**src/rtl/mem_dump_reader.sv**
```systemverilog
// mem_dump_reader: walks a range of data-BRAM words through the debug port and
// streams each word as four little-endian bytes followed by one checksum byte
// on a valid/ready byte interface. Holds the core stalled (busy_o) while dumping.

module mem_dump_reader #(
   parameter int unsigned ADDR_WIDTH = 12,
   // Fixed at 32: the serializer emits exactly four bytes per word.
   parameter int unsigned DATA_WIDTH = 32
) (
   input  logic                  clk_i,
   input  logic                  rst_ni,
   input  logic                  start_i,
   input  logic [ADDR_WIDTH-1:0] base_addr_i,
   input  logic [10:0]           word_count_i,
   output logic [ADDR_WIDTH-1:0] debug_addr_o,
   input  logic [DATA_WIDTH-1:0] debug_data_i,
   output logic [7:0]            tx_data_o,
   output logic                  tx_valid_o,
   input  logic                  tx_ready_i,
   output logic                  busy_o,
   output logic                  done_o
);

   localparam int unsigned CountWidth = 11;

   typedef enum logic [2:0] {
      StIdle,
      StFetch,
      StSend,
      StCsum,
      StDone
   } state_e;

   state_e                  state_q, state_d;
   logic [ADDR_WIDTH-1:0]   addr_q, addr_d;
   logic [CountWidth-1:0]   remain_q, remain_d;
   logic [7:0]              csum_q, csum_d;
   logic [1:0]              idx_q, idx_d;
   logic [DATA_WIDTH-1:0]   word_q, word_d;

   logic                    tx_hs;
   logic [7:0]              send_byte;

   assign tx_hs        = tx_valid_o & tx_ready_i;
   assign debug_addr_o = addr_q;

   // Byte select for SEND, least significant byte first.
   always_comb begin
      send_byte = word_q[7:0];
      unique case (idx_q)
         2'd0: send_byte = word_q[7:0];
         2'd1: send_byte = word_q[15:8];
         2'd2: send_byte = word_q[23:16];
         2'd3: send_byte = word_q[31:24];
         default: send_byte = word_q[7:0];
      endcase
   end

   // State register.
   always_ff @(posedge clk_i or negedge rst_ni) begin
      if (!rst_ni) begin
         state_q <= StIdle;
      end else begin
         state_q <= state_d;
      end
   end

   // Next-state logic.
   always_comb begin
      state_d = state_q;
      unique case (state_q)
         StIdle: begin
            if (start_i) begin
               state_d = (word_count_i == '0) ? StCsum : StFetch;
            end
         end
         StFetch: begin
            state_d = StSend;
         end
         StSend: begin
            if (tx_hs && (idx_q == 2'd3)) begin
               state_d = (remain_q == CountWidth'(1)) ? StCsum : StFetch;
            end
         end
         StCsum: begin
            if (tx_hs) begin
               state_d = StDone;
            end
         end
         StDone: begin
            state_d = StIdle;
         end
         default: begin
            state_d = StIdle;
         end
      endcase
   end

   // Output decode; everything is a pure function of the current state so the
   // byte and valid stay stable across backpressure.
   always_comb begin
      tx_valid_o = 1'b0;
      tx_data_o  = 8'h00;
      busy_o     = 1'b1;
      done_o     = 1'b0;
      unique case (state_q)
         StIdle: begin
            busy_o = 1'b0;
         end
         StFetch: begin
         end
         StSend: begin
            tx_valid_o = 1'b1;
            tx_data_o  = send_byte;
         end
         StCsum: begin
            tx_valid_o = 1'b1;
            tx_data_o  = csum_q;
         end
         StDone: begin
            done_o = 1'b1;
         end
         default: begin
            busy_o = 1'b0;
         end
      endcase
   end

   // Datapath next-state: address walk, word count, byte index and checksum.
   always_comb begin
      addr_d   = addr_q;
      remain_d = remain_q;
      csum_d   = csum_q;
      idx_d    = idx_q;
      word_d   = word_q;
      unique case (state_q)
         StIdle: begin
            if (start_i) begin
               // Word-align the base address.
               addr_d   = base_addr_i & ~ADDR_WIDTH'(3);
               remain_d = word_count_i;
               csum_d   = 8'h00;
               idx_d    = 2'd0;
            end
         end
         StFetch: begin
            word_d = debug_data_i;
            idx_d  = 2'd0;
         end
         StSend: begin
            if (tx_hs) begin
               csum_d = csum_q + send_byte;
               if (idx_q == 2'd3) begin
                  remain_d = remain_q - CountWidth'(1);
                  // Wraps modulo 2^ADDR_WIDTH.
                  addr_d   = addr_q + ADDR_WIDTH'(4);
               end else begin
                  idx_d = idx_q + 2'd1;
               end
            end
         end
         default: begin
         end
      endcase
   end

   // Datapath registers.
   always_ff @(posedge clk_i or negedge rst_ni) begin
      if (!rst_ni) begin
         addr_q   <= '0;
         remain_q <= '0;
         csum_q   <= '0;
         idx_q    <= '0;
         word_q   <= '0;
      end else begin
         addr_q   <= addr_d;
         remain_q <= remain_d;
         csum_q   <= csum_d;
         idx_q    <= idx_d;
         word_q   <= word_d;
      end
   end

   // A stalled byte must not change or be withdrawn.
   tx_hold_a : assert property (@(posedge clk_i) disable iff (!rst_ni)
      (tx_valid_o && !tx_ready_i) |=> (tx_valid_o && $stable(tx_data_o)));

   // The BRAM address only moves when a word has been fully sent.
   addr_stable_a : assert property (@(posedge clk_i) disable iff (!rst_ni)
      (state_q == StSend && !(tx_hs && idx_q == 2'd3)) |=> $stable(debug_addr_o));

endmodule

```
**config.mk**
```make
export PLATFORM = asap7
export DESIGN_NAME = mem_dump_reader
export DESIGN_NICKNAME = d
export VERILOG_FILES = /design/src/rtl/mem_dump_reader.sv
export SDC_FILE = /design/constraint.sdc
export NUM_CORES = 1
export LEC_CHECK = 0
export ABC_AREA = 1
export BUFFER_PORTS_ARGS = -buffer_cell BUFx2_ASAP7_75t_R
export CAP_MARGIN = 5
export CORE_ASPECT_RATIO = 0.7
export CORE_MARGIN = 1
export CORE_UTILIZATION = 25
export CORNER = BC
export CTS_BUF_LIST = BUFx2_ASAP7_75t_R BUFx4_ASAP7_75t_R BUFx8_ASAP7_75t_R
export DETAILED_ROUTE_END_ITERATION = 7
export GPL_TIMING_DRIVEN = 0
export PLACE_DENSITY = 0.55
export SLEW_MARGIN = 10
export SYNTH_ARGS = -nofsm -noshare
export SYNTH_HDL_FRONTEND = slang
export SYNTH_SLANG_ARGS = --single-unit
```
**constraint.sdc**
```tcl
# times in ps, capacitances in fF
create_clock -name clk_i -period 260 [get_ports clk_i]
set_input_delay 26 -clock clk_i [delete_from_list [all_inputs] [get_ports clk_i]]
set_output_delay 26 -clock clk_i [all_outputs]
set_load 1 [all_outputs]
```
==> results of run 1 <==
==> final timing paths <==
path / startpoint / end / slack, ps
max in group asynchronous: rst_ni / word_q[15] / 190
worst min-delay path: debug_data_i[4] / word_q[4] / 1
worst max register to register: idx_q[1] / csum_q[7] / 14
worst min register to register: remain_q[1] / remain_q[1] / 40
min in group asynchronous: rst_ni / csum_q[6] / 17
worst max-delay path: idx_q[0] / tx_data_o[6] / 8
==> logic make-up (layout without fill, tap and decap cells) <==
group / after synthesis / count (layout) / synth area share [%]
buffers and inverters: 91 / 274 / 8.56
other: 2 / 68 / 0.131
adders and majority gates: 1 / 1 / 0.196
and+or+nand+nor: 171 / 171 / 26.1
AOI/OAI and AO/OA: 154 / 154 / 25.7
DFF: 66 / 66 / 37.4
xor gates and xnor gates: 8 / 8 / 1.94
==> cells in the final DEF (no fill, tap or decap), types with 2 or more instances in the layout <==
cell type / synthesis / layout
AO22x1: 8 / 8
NOR2x1: 64 / 63
INVx1: 64 / 62
BUFx12f: 3 / 2
OA21x2: 8 / 8
NAND2x2: 8 / 8
INVx2: 2 / 4
BUFx4: 0 / 9
AO32x1: 10 / 10
OR4x1: 2 / 2
NAND3x1: 7 / 7
OA211x2: 2 / 2
TIELOx1: 1 / 2
TIEHIx1: 1 / 66
NOR2x2: 12 / 13
AND3x1: 16 / 16
INVx5: 0 / 2
AOI21x1: 15 / 15
DFFASRHQNx1: 66 / 66
NAND2x1: 33 / 33
BUFx6f: 2 / 3
OA22x2: 3 / 3
OR5x1: 2 / 2
BUFx2: 13 / 160
OAI21x1: 25 / 25
XOR2x2: 7 / 7
NOR3x1: 10 / 10
OAI22x1: 17 / 17
AND2x2: 14 / 13
BUFx12: 0 / 2
BUFx3: 3 / 21
INVx3: 1 / 4
AOI22x1: 10 / 10
AO21x1: 55 / 55
==> routing by layer <==
layer / wire (um) / part of all wire (%) / vias up / GRT usage (%)
M7: 0 / 0 / - / 0
M6: 0 / 0 / 0 / 0
M5: 62 / 3.6 / 0 / 1.76
M4: 126 / 7.4 / 70 / 2.25
M3: 729 / 43 / 254 / 10.7
M2: 787 / 46 / 2968 / 15.8
M1: - / - / 2068 / -
==> sequential cells by signal (all words and copies together), names as in the netlist <==
register,flops
remain_q,11
idx_q,2
state_q,3
csum_q,8
word_q,32
debug_addr_o,10
==> timing repair <==
action                                 CTS  global route
resized for setup                        3            11
setup endpoints to repair                2             6
pin swaps                                1             7
endpoints found under the hold margin   42             9
setup buffers                            3            17
hold buffers                            62             9
==> report_power, final <==
part	switching (mW)	internal (mW)
clock	0.158	0.113
sequential	0.219	0.653
combinational	1.16	0.931
total	1.53	1.70
==> worst max-delay path, cell delays in order, from the launching register on <==
cell,delay [ps]
DFFASRHQNx1,44
BUFx12,23
INVx8,9
NAND2x2,22
NOR2x1,13
NOR2x1,12
NAND2x1,10
AO32x1,25
BUFx2,16
==> through the flow <==
step           std cells  power (mW)  setup TNS (ps)  worst slack (ps)
5_1_grt              842        3.37           -2.53             -2.15
4_1_cts              816        3.16               0              1.22
3_3_place_gp         736        2.85               0              17.9
6_report             842        3.23               0              7.98
3_5_place_dp         736        2.86               0              18.5
2_1_floorplan        559        2.54               0              37.1
==> layout make-up <==
type,instances,area (sq um),area share [%]
tie cells,68,2.97,3.41
clock inverters,6,0.481,0.552
flip-flops and latches,66,25.0,28.7
multi-input cells,334,36.2,41.6
plain buffers,21,2.43,2.79
repair buffers,168,12.6,14.5
clock buffers,10,1.09,1.25
well taps,100,2.92,3.35
inverters,69,3.41,3.91
==> out/results.ini, run 1 <==
[placement]
placed_cell_area_sq_um = 78.4
place_congestion = 0.560
port_buffers = 77
dp_hpwl_um = 1290

[clock_network]
cts_tree = built
cts_buffers = 9
clk_latency_ps = 49
cts_max_level = 3
cts_sinks = 66
clk_path_buf_depth = 2
clockRootBuffer = BUFx4
path_clk_slew_ps = 18

[synthesis]
synth.top_cell.area_share_pct = 37.4
synth_area_sq_um = 67.0
seq_area_frac_synth_pct = 37.4
yosysUniqueCellTypes = 40
synthTopCellsByCount = DFFASRHQNx1 (66), INVx1 (64), NOR2x1 (64)
syn_area_per_cell_sq_um = 0.136
synth.area.top_cells = DFFASRHQNx1 (37%), NOR2x1 (8.4%), AO21x1 (7.2%)
netlist_instances = 493
ys_warn_count = 1
ys_ff_latch = 66
synthArstFlopShare_pct = 100
synth.most_common_cell = DFFASRHQNx1
synth_top_flop_cell = DFFASRHQNx1
synth_largest_area_cell = DFFASRHQNx1

[finish]
post-route-util_pct = 33.1
fillCellCount = 1366
syn_to_final_growth_pct = 30.2
layout.nets = 796
diodes = 0
final_area_sq_um = 87.2
drive_above_1_share_pct = 36.4

[setup_path]
startpoint_type = flop
cp_max_fo = 8
worstPathRequired_ps = 234
critPathCaptureType = primary output
critPathKind = reg2out
cp.arrival_ps = 226
r2r_cells = 12

[global_route]
grt_pass1_wl_um = 2600
grt_pass1_vias = 4961
grtUsageTotal_pct = 6.21
grt_max_degree = 67
overflow = 0

[die]
ios = 82
initial_core_util_pct = 25.4
die-area_sq_um = 338
rows = 50
core_sq_um = 263
chipHeight_um = 15.7
die_w_um = 21.6

[timing]
clock.fmax_ghz = 3.97
finalMaxSlewViolations = 0
maxSlewHeadroom_pct = 26.0
worstMarginPinSlew_ps = 237
period_share_pct = 96.9
min_period_ps = 252
hold_violations = 0
setup_violations = 0
fin_skew_ps = 3.76
hold_ws_ps = 1.32

[power_and_ir_drop]
p_leak_nw = 44.5
peakVddDrop_mv = 6.11
power_density_nw_per_um2 = 37100

[detailed_routing]
wire_per_inst_um = 2.03
routed_wl_um = 1710
drc = 0
ant_nets = 0
drtIter0Drc = 110
vias = 5360
drt-pass1-iter-count = 4
viasPerCell = 6.37

[hold_path]
hp-class = in2reg
min_path_cells = 3

[run]
cap_viol_max_count = 0

[outcome]
status = completed

Power figures use the tool's default switching activity.
==> run 2: changes to the inputs <==
--- a/config.mk
+++ b/config.mk
@@ -16,6 +16,7 @@
 export DETAILED_ROUTE_END_ITERATION = 7
 export GPL_TIMING_DRIVEN = 0
 export PLACE_DENSITY = 0.55
+export SETUP_SLACK_MARGIN = 20.0
 export SLEW_MARGIN = 10
 export SYNTH_ARGS = -nofsm -noshare
 export SYNTH_HDL_FRONTEND = slang
==> out/results.ini, run 2 (synthesis gave the netlist of run 1 again) <==
[outcome]
status = completed

[timing]
setup_violations = 0
maxSlewHeadroom_pct = 25.7
hold_violations = 0
period_share_pct = 95.0
rsz0062_at_grt = true
finalMaxSlewViolations = 0
worst_slack_ps = 12.9
min_period_ps = 247
clock.fmax_ghz = 4.05
fin_setup_tns_ps = 0
fin_skew_ps = 3.54
worstMarginPinSlew_ps = 238

[detailed_routing]
viasPerCell = 6.33
wire_per_inst_um = 2.01
drc = 0
ant_nets = 0
vias = 5569
drt-pass1-iter-count = 4
drtIter0Drc = 101
routed_wl_um = 1770

[setup_path]
worstPathRequired_ps = 234
cp.arrival_ps = 221
critPathCaptureType = primary output
cp_max_fo = 10
startpoint_type = flop
critPathKind = reg2out
r2r_cells = 12

[power_and_ir_drop]
power_density_nw_per_um2 = 38200
total_power_mw = 3.53
p_leak_nw = 50.1
peakVddDrop_mv = 7.71

[placement]
dp_hpwl_um = 1290
pre_cts_slack_ps = 18.5
place_congestion = 0.560
port_buffers = 77

[finish]
syn_to_final_growth_pct = 38.1
final_common_cell = BUFx2
register_area_sq_um = 25.0
largest_register = word_q
largest_reg_flops = 32
post-route-util_pct = 35.1
fillCellCount = 1359
multiInputGateArea_sq_um = 37.4
diodes = 0
mostFrequentLayoutCells = BUFx2 (154), DFFASRHQNx1 (66), TIEHIx1 (66), INVx1 (60), NOR2x1 (56)
drive_above_1_share_pct = 41.7
layout.nets = 834

[clock_network]
clockRootBuffer = BUFx4
cts_tree = built
clk_path_buf_depth = 2
clk_latency_ps = 49
cts_max_level = 3
cts_buffers = 9
cts_sinks = 66
path_clk_slew_ps = 19

[global_route]
grt_pass1_wl_um = 2670
grt_max_degree = 67
overflow = 0
grt_pass1_vias = 5111
grtUsageTotal_pct = 6.39

[die]
core_sq_um = 263
die_w_um = 21.6
initial_core_util_pct = 25.4
chipHeight_um = 15.7
ios = 82
die-area_sq_um = 338
rows = 50

[run]
cap_viol_max_count = 0

[hold_path]
min_path_cells = 3
hp-class = in2reg

run 2: changes by cell type in the layout (fill, tap and decap cells not counted), moves of 3 or more:
cell / before / now
NAND2x1: 33 / 29
NOR2x2: 13 / 20
NOR2x1: 63 / 56
BUFx4f: 1 / 4
BUFx6f: 3 / 11
NAND2x2: 8 / 12
BUFx2: 160 / 154
BUFx3: 21 / 53
run 2: stage by stage:
step | instance area, sq um | hold WS, ps | std cells
global placement | 78.4 | 38.9 | 736
global route | 92.5 | -0.129 | 880
CTS | 88.3 | 0.0164 | 848
floorplan | 69.8 | 9.10 | 559
detailed placement | 78.4 | 38.9 | 736
finish | 92.5 | 0.707 | 880
run 2: worst paths after layout:
| check | from | to | slack (ps) |
|---|---|---|---|
| min in group asynchronous | rst_ni | csum_q[6] | 17 |
| hold / removal | debug_data_i[4] | word_q[4] | 0.7 |
| setup reg to reg | idx_q[1] | csum_q[6] | 19 |
| hold reg to reg | remain_q[1] | remain_q[1] | 40 |
| max in group asynchronous | rst_ni | word_q[25] | 191 |
| setup / recovery | idx_q[0] | tx_data_o[0] | 13 |
run 2: area by class of cell:
| class | count | area share, % |
|---|---|---|
| well taps | 100 | 3.15 |
| clock buffers | 10 | 1.18 |
| multi-input cells | 334 | 40.4 |
| plain buffers | 22 | 2.98 |
| flip-flops and latches | 66 | 27.1 |
| inverters | 69 | 3.69 |
| repair buffers | 205 | 17.8 |
| clock inverters | 6 | 0.520 |
| tie cells | 68 | 3.22 |
run 2: what timing repair did:
| action | 4_1_cts | 5_1_grt |
|---|---|---|
| cloned | 1 | 1 |
| hold endpoints to repair | 42 | 9 |
| hold buffers | 62 | 9 |
| setup buffers | 33 | 22 |
| setup endpoints to repair | 10 | 34 |
| pin swaps | 20 | 37 |
| resized for setup | 22 | 27 |
run 2: worst max-delay path, cell delays in order (launching register included):
cell and delay, ps:
DFFASRHQNx1 44, BUFx12 23, BUFx12f 17, NOR3x1 12, NOR2x1 14, AND2x2 18
INVx2 5, AO32x1 23, BUFx3 14
run 2: where the power goes:
group / internal [mW] / switching [mW] / total [mW]
sequential: 0.653 / 0.225 / 0.878
clock: 0.113 / 0.157 / 0.270
combinational: 1.13 / 1.25 / 2.39
run 2: metal layers:
layer	part of all wire [%]	track usage, %	vias to the layer above	wire (um)
M7	0	0	-	0
M2	46	16.2	3065	809
M4	7.6	2.25	72	134
M3	43	11.2	290	764
M5	3.6	1.76	0	63
M1	-	-	2142	-
M6	0	0	0	0
==> run 3: changes to the inputs <==
--- a/config.mk
+++ b/config.mk
@@ -8,14 +8,13 @@
 export ABC_AREA = 1
 export BUFFER_PORTS_ARGS = -buffer_cell BUFx2_ASAP7_75t_R
 export CAP_MARGIN = 5
-export CORE_ASPECT_RATIO = 0.7
+export CORE_ASPECT_RATIO = 0.8
 export CORE_MARGIN = 1
 export CORE_UTILIZATION = 25
 export CORNER = BC
 export CTS_BUF_LIST = BUFx2_ASAP7_75t_R BUFx4_ASAP7_75t_R BUFx8_ASAP7_75t_R
 export DETAILED_ROUTE_END_ITERATION = 7
 export GPL_TIMING_DRIVEN = 0
-export PLACE_DENSITY = 0.55
 export SETUP_SLACK_MARGIN = 20.0
 export SLEW_MARGIN = 10
 export SYNTH_ARGS = -nofsm -noshare
==> out/results.ini, run 3 (synthesis gave the netlist of run 1 again) <==
[outcome]
status = completed

[detailed_routing]
wl_m3_um = 766
viasPerCell = 6.33
wire_per_inst_um = 1.96
dr_wl_m4_um = 146
vias = 5466
routed_wl_um = 1700
drt-pass1-iter-count = 4
drtIter0Drc = 76
m2Wirelength_um = 711
ant_nets = 0
drc = 0

[clock_network]
cts_buffers = 9
clk_path_buf_depth = 2
clockRootBuffer = BUFx4
cts_max_level = 3
cts_sinks = 66
path_clk_slew_ps = 17
clk_latency_ps = 49
cts_tree = built

[finish]
final_area_sq_um = 90.2
fillCellCount = 1289
largest_reg_flops = 32
largest_register = word_q
layout.nets = 811
multiInputGateArea_sq_um = 37.0
post-route-util_pct = 34.5
register_area_sq_um = 25.0
syn_to_final_growth_pct = 34.7
drive_above_1_share_pct = 39.1
final_common_cell = BUFx2
mostFrequentLayoutCells = BUFx2 (137), DFFASRHQNx1 (66), TIEHIx1 (66), INVx1 (60), NOR2x1 (60)
diodes = 0

[hold_path]
hold_path_end = word_q[27]
hp-class = in2reg
worst_hold_startpoint = debug_data_i[27]
min_path_cells = 3

[setup_path]
worstPathRequired_ps = 234
critPathKind = reg2out
cp.arrival_ps = 222
r2r_start = idx_q[1]
cp_max_fo = 7
cp-startpoint = idx_q[1]
startpoint_type = flop
r2r-end = csum_q[7]
r2r_slack_ps = 15
r2r_cells = 13
critPathCaptureType = primary output

[die]
ios = 82
die_w_um = 20.3
rows = 53
die-area_sq_um = 338
core_sq_um = 261
initial_core_util_pct = 25.6
chipHeight_um = 16.6

[placement]
dp_hpwl_um = 1260
place_congestion = 0.569
placed_cell_area_sq_um = 78.5
port_buffers = 77

[timing]
min_period_ps = 248
worstMarginPinSlew_ps = 256
setup_violations = 0
fin_setup_tns_ps = 0
finalMaxSlewViolations = 0
clock.fmax_ghz = 4.04
rsz0062_at_grt = true
maxSlewHeadroom_pct = 19.9
period_share_pct = 95.3
hold_violations = 0
fin_skew_ps = 3.69

[global_route]
grt_pass1_wl_um = 2580
overflow = 0
grtUsageTotal_pct = 6.08
grt_max_degree = 67
grt_pass1_vias = 5091

[power_and_ir_drop]
p_leak_nw = 47.8
power_density_nw_per_um2 = 38400
peakVddDrop_mv = 8.09

[run]
cap_viol_max_count = 0

[run 3: cell count changes in the layout (fill, tap and decap cells not counted), sizes merged]
| cell | previous run | this run |
|---|---|---|
| BUF | 237 | 216 |
| INV | 75 | 73 |
[run 3: worst max-delay path by stage]
stage / endpoint / slack (ps) / depth (start not counted)
after detailed placement: tx_data_o[7] / 20 / 8
final: tx_data_o[3] / 12 / 8
after global placement: tx_data_o[7] / 18 / 8
after global routing: tx_data_o[0] / 3 / 8
after CTS: tx_data_o[0] / 9 / 8
after floorplan: csum_q[6] / 37 / 12
[run 3: repair_timing]
item | CTS | global route
endpoints found under the hold margin | 39 | 15
hold buffers | 39 | 15
setup buffers | 35 | 15
resized for setup | 22 | 14
pin swaps | 24 | 30
setup endpoints to repair | 10 | 28
gates cloned | 1 | 0
[run 3: final cells by class]
type	count	area share (%)
Buffer	22	2.91
Sequential cell	66	27.7
Timing Repair Buffer	182	16.0
Tie cell	68	3.30
Inverter	69	3.78
Clock buffer	12	1.49
Tap cell	106	3.43
Multi-Input combinational cell	334	41.0
Clock inverter	4	0.339
[run 3: per-stage QoR]
step / hold WS (ps) / power [mW] / worst slack (ps) / std cells
after floorplan: 9.10 / 2.54 / 37.1 / 559
after CTS: 0.326 / 3.34 / 9.05 / 833
after global routing: 0.0109 / 3.59 / 2.90 / 863
final: 1.84 / 3.46 / 12.3 / 863
after global placement: 38.4 / 2.84 / 18.3 / 742
after detailed placement: 39.1 / 2.85 / 19.7 / 742
[run 3: metal layers]
metal  part of all wire [%]  vias to the layer above  track usage (%)
M1                        -                     2097                -
M2                       42                     2988             14.9
M3                       45                      313             11.1
M4                      8.6                       68             1.73
M5                      4.2                        0             2.15
M6                        0                        0                0
M7                        0                        -                0
[run 3: worst max-delay path, stage by stage (launching register included)]
cell and delay [ps]:
DFFASRHQNx1 43, BUFx12 25, NAND2x2 19, BUFx6f 18, NOR2x2 6, NOR2x1 12
NAND2x1 9, AO32x1 24, BUFx3 14
[run 3: power breakdown]
part / switching (mW) / leakage [nW] / internal, mW / total, mW
combinational: 1.22 / 39.1 / 1.09 / 2.31
clock: 0.149 / 1.24 / 0.130 / 0.279
sequential: 0.222 / 7.52 / 0.653 / 0.875
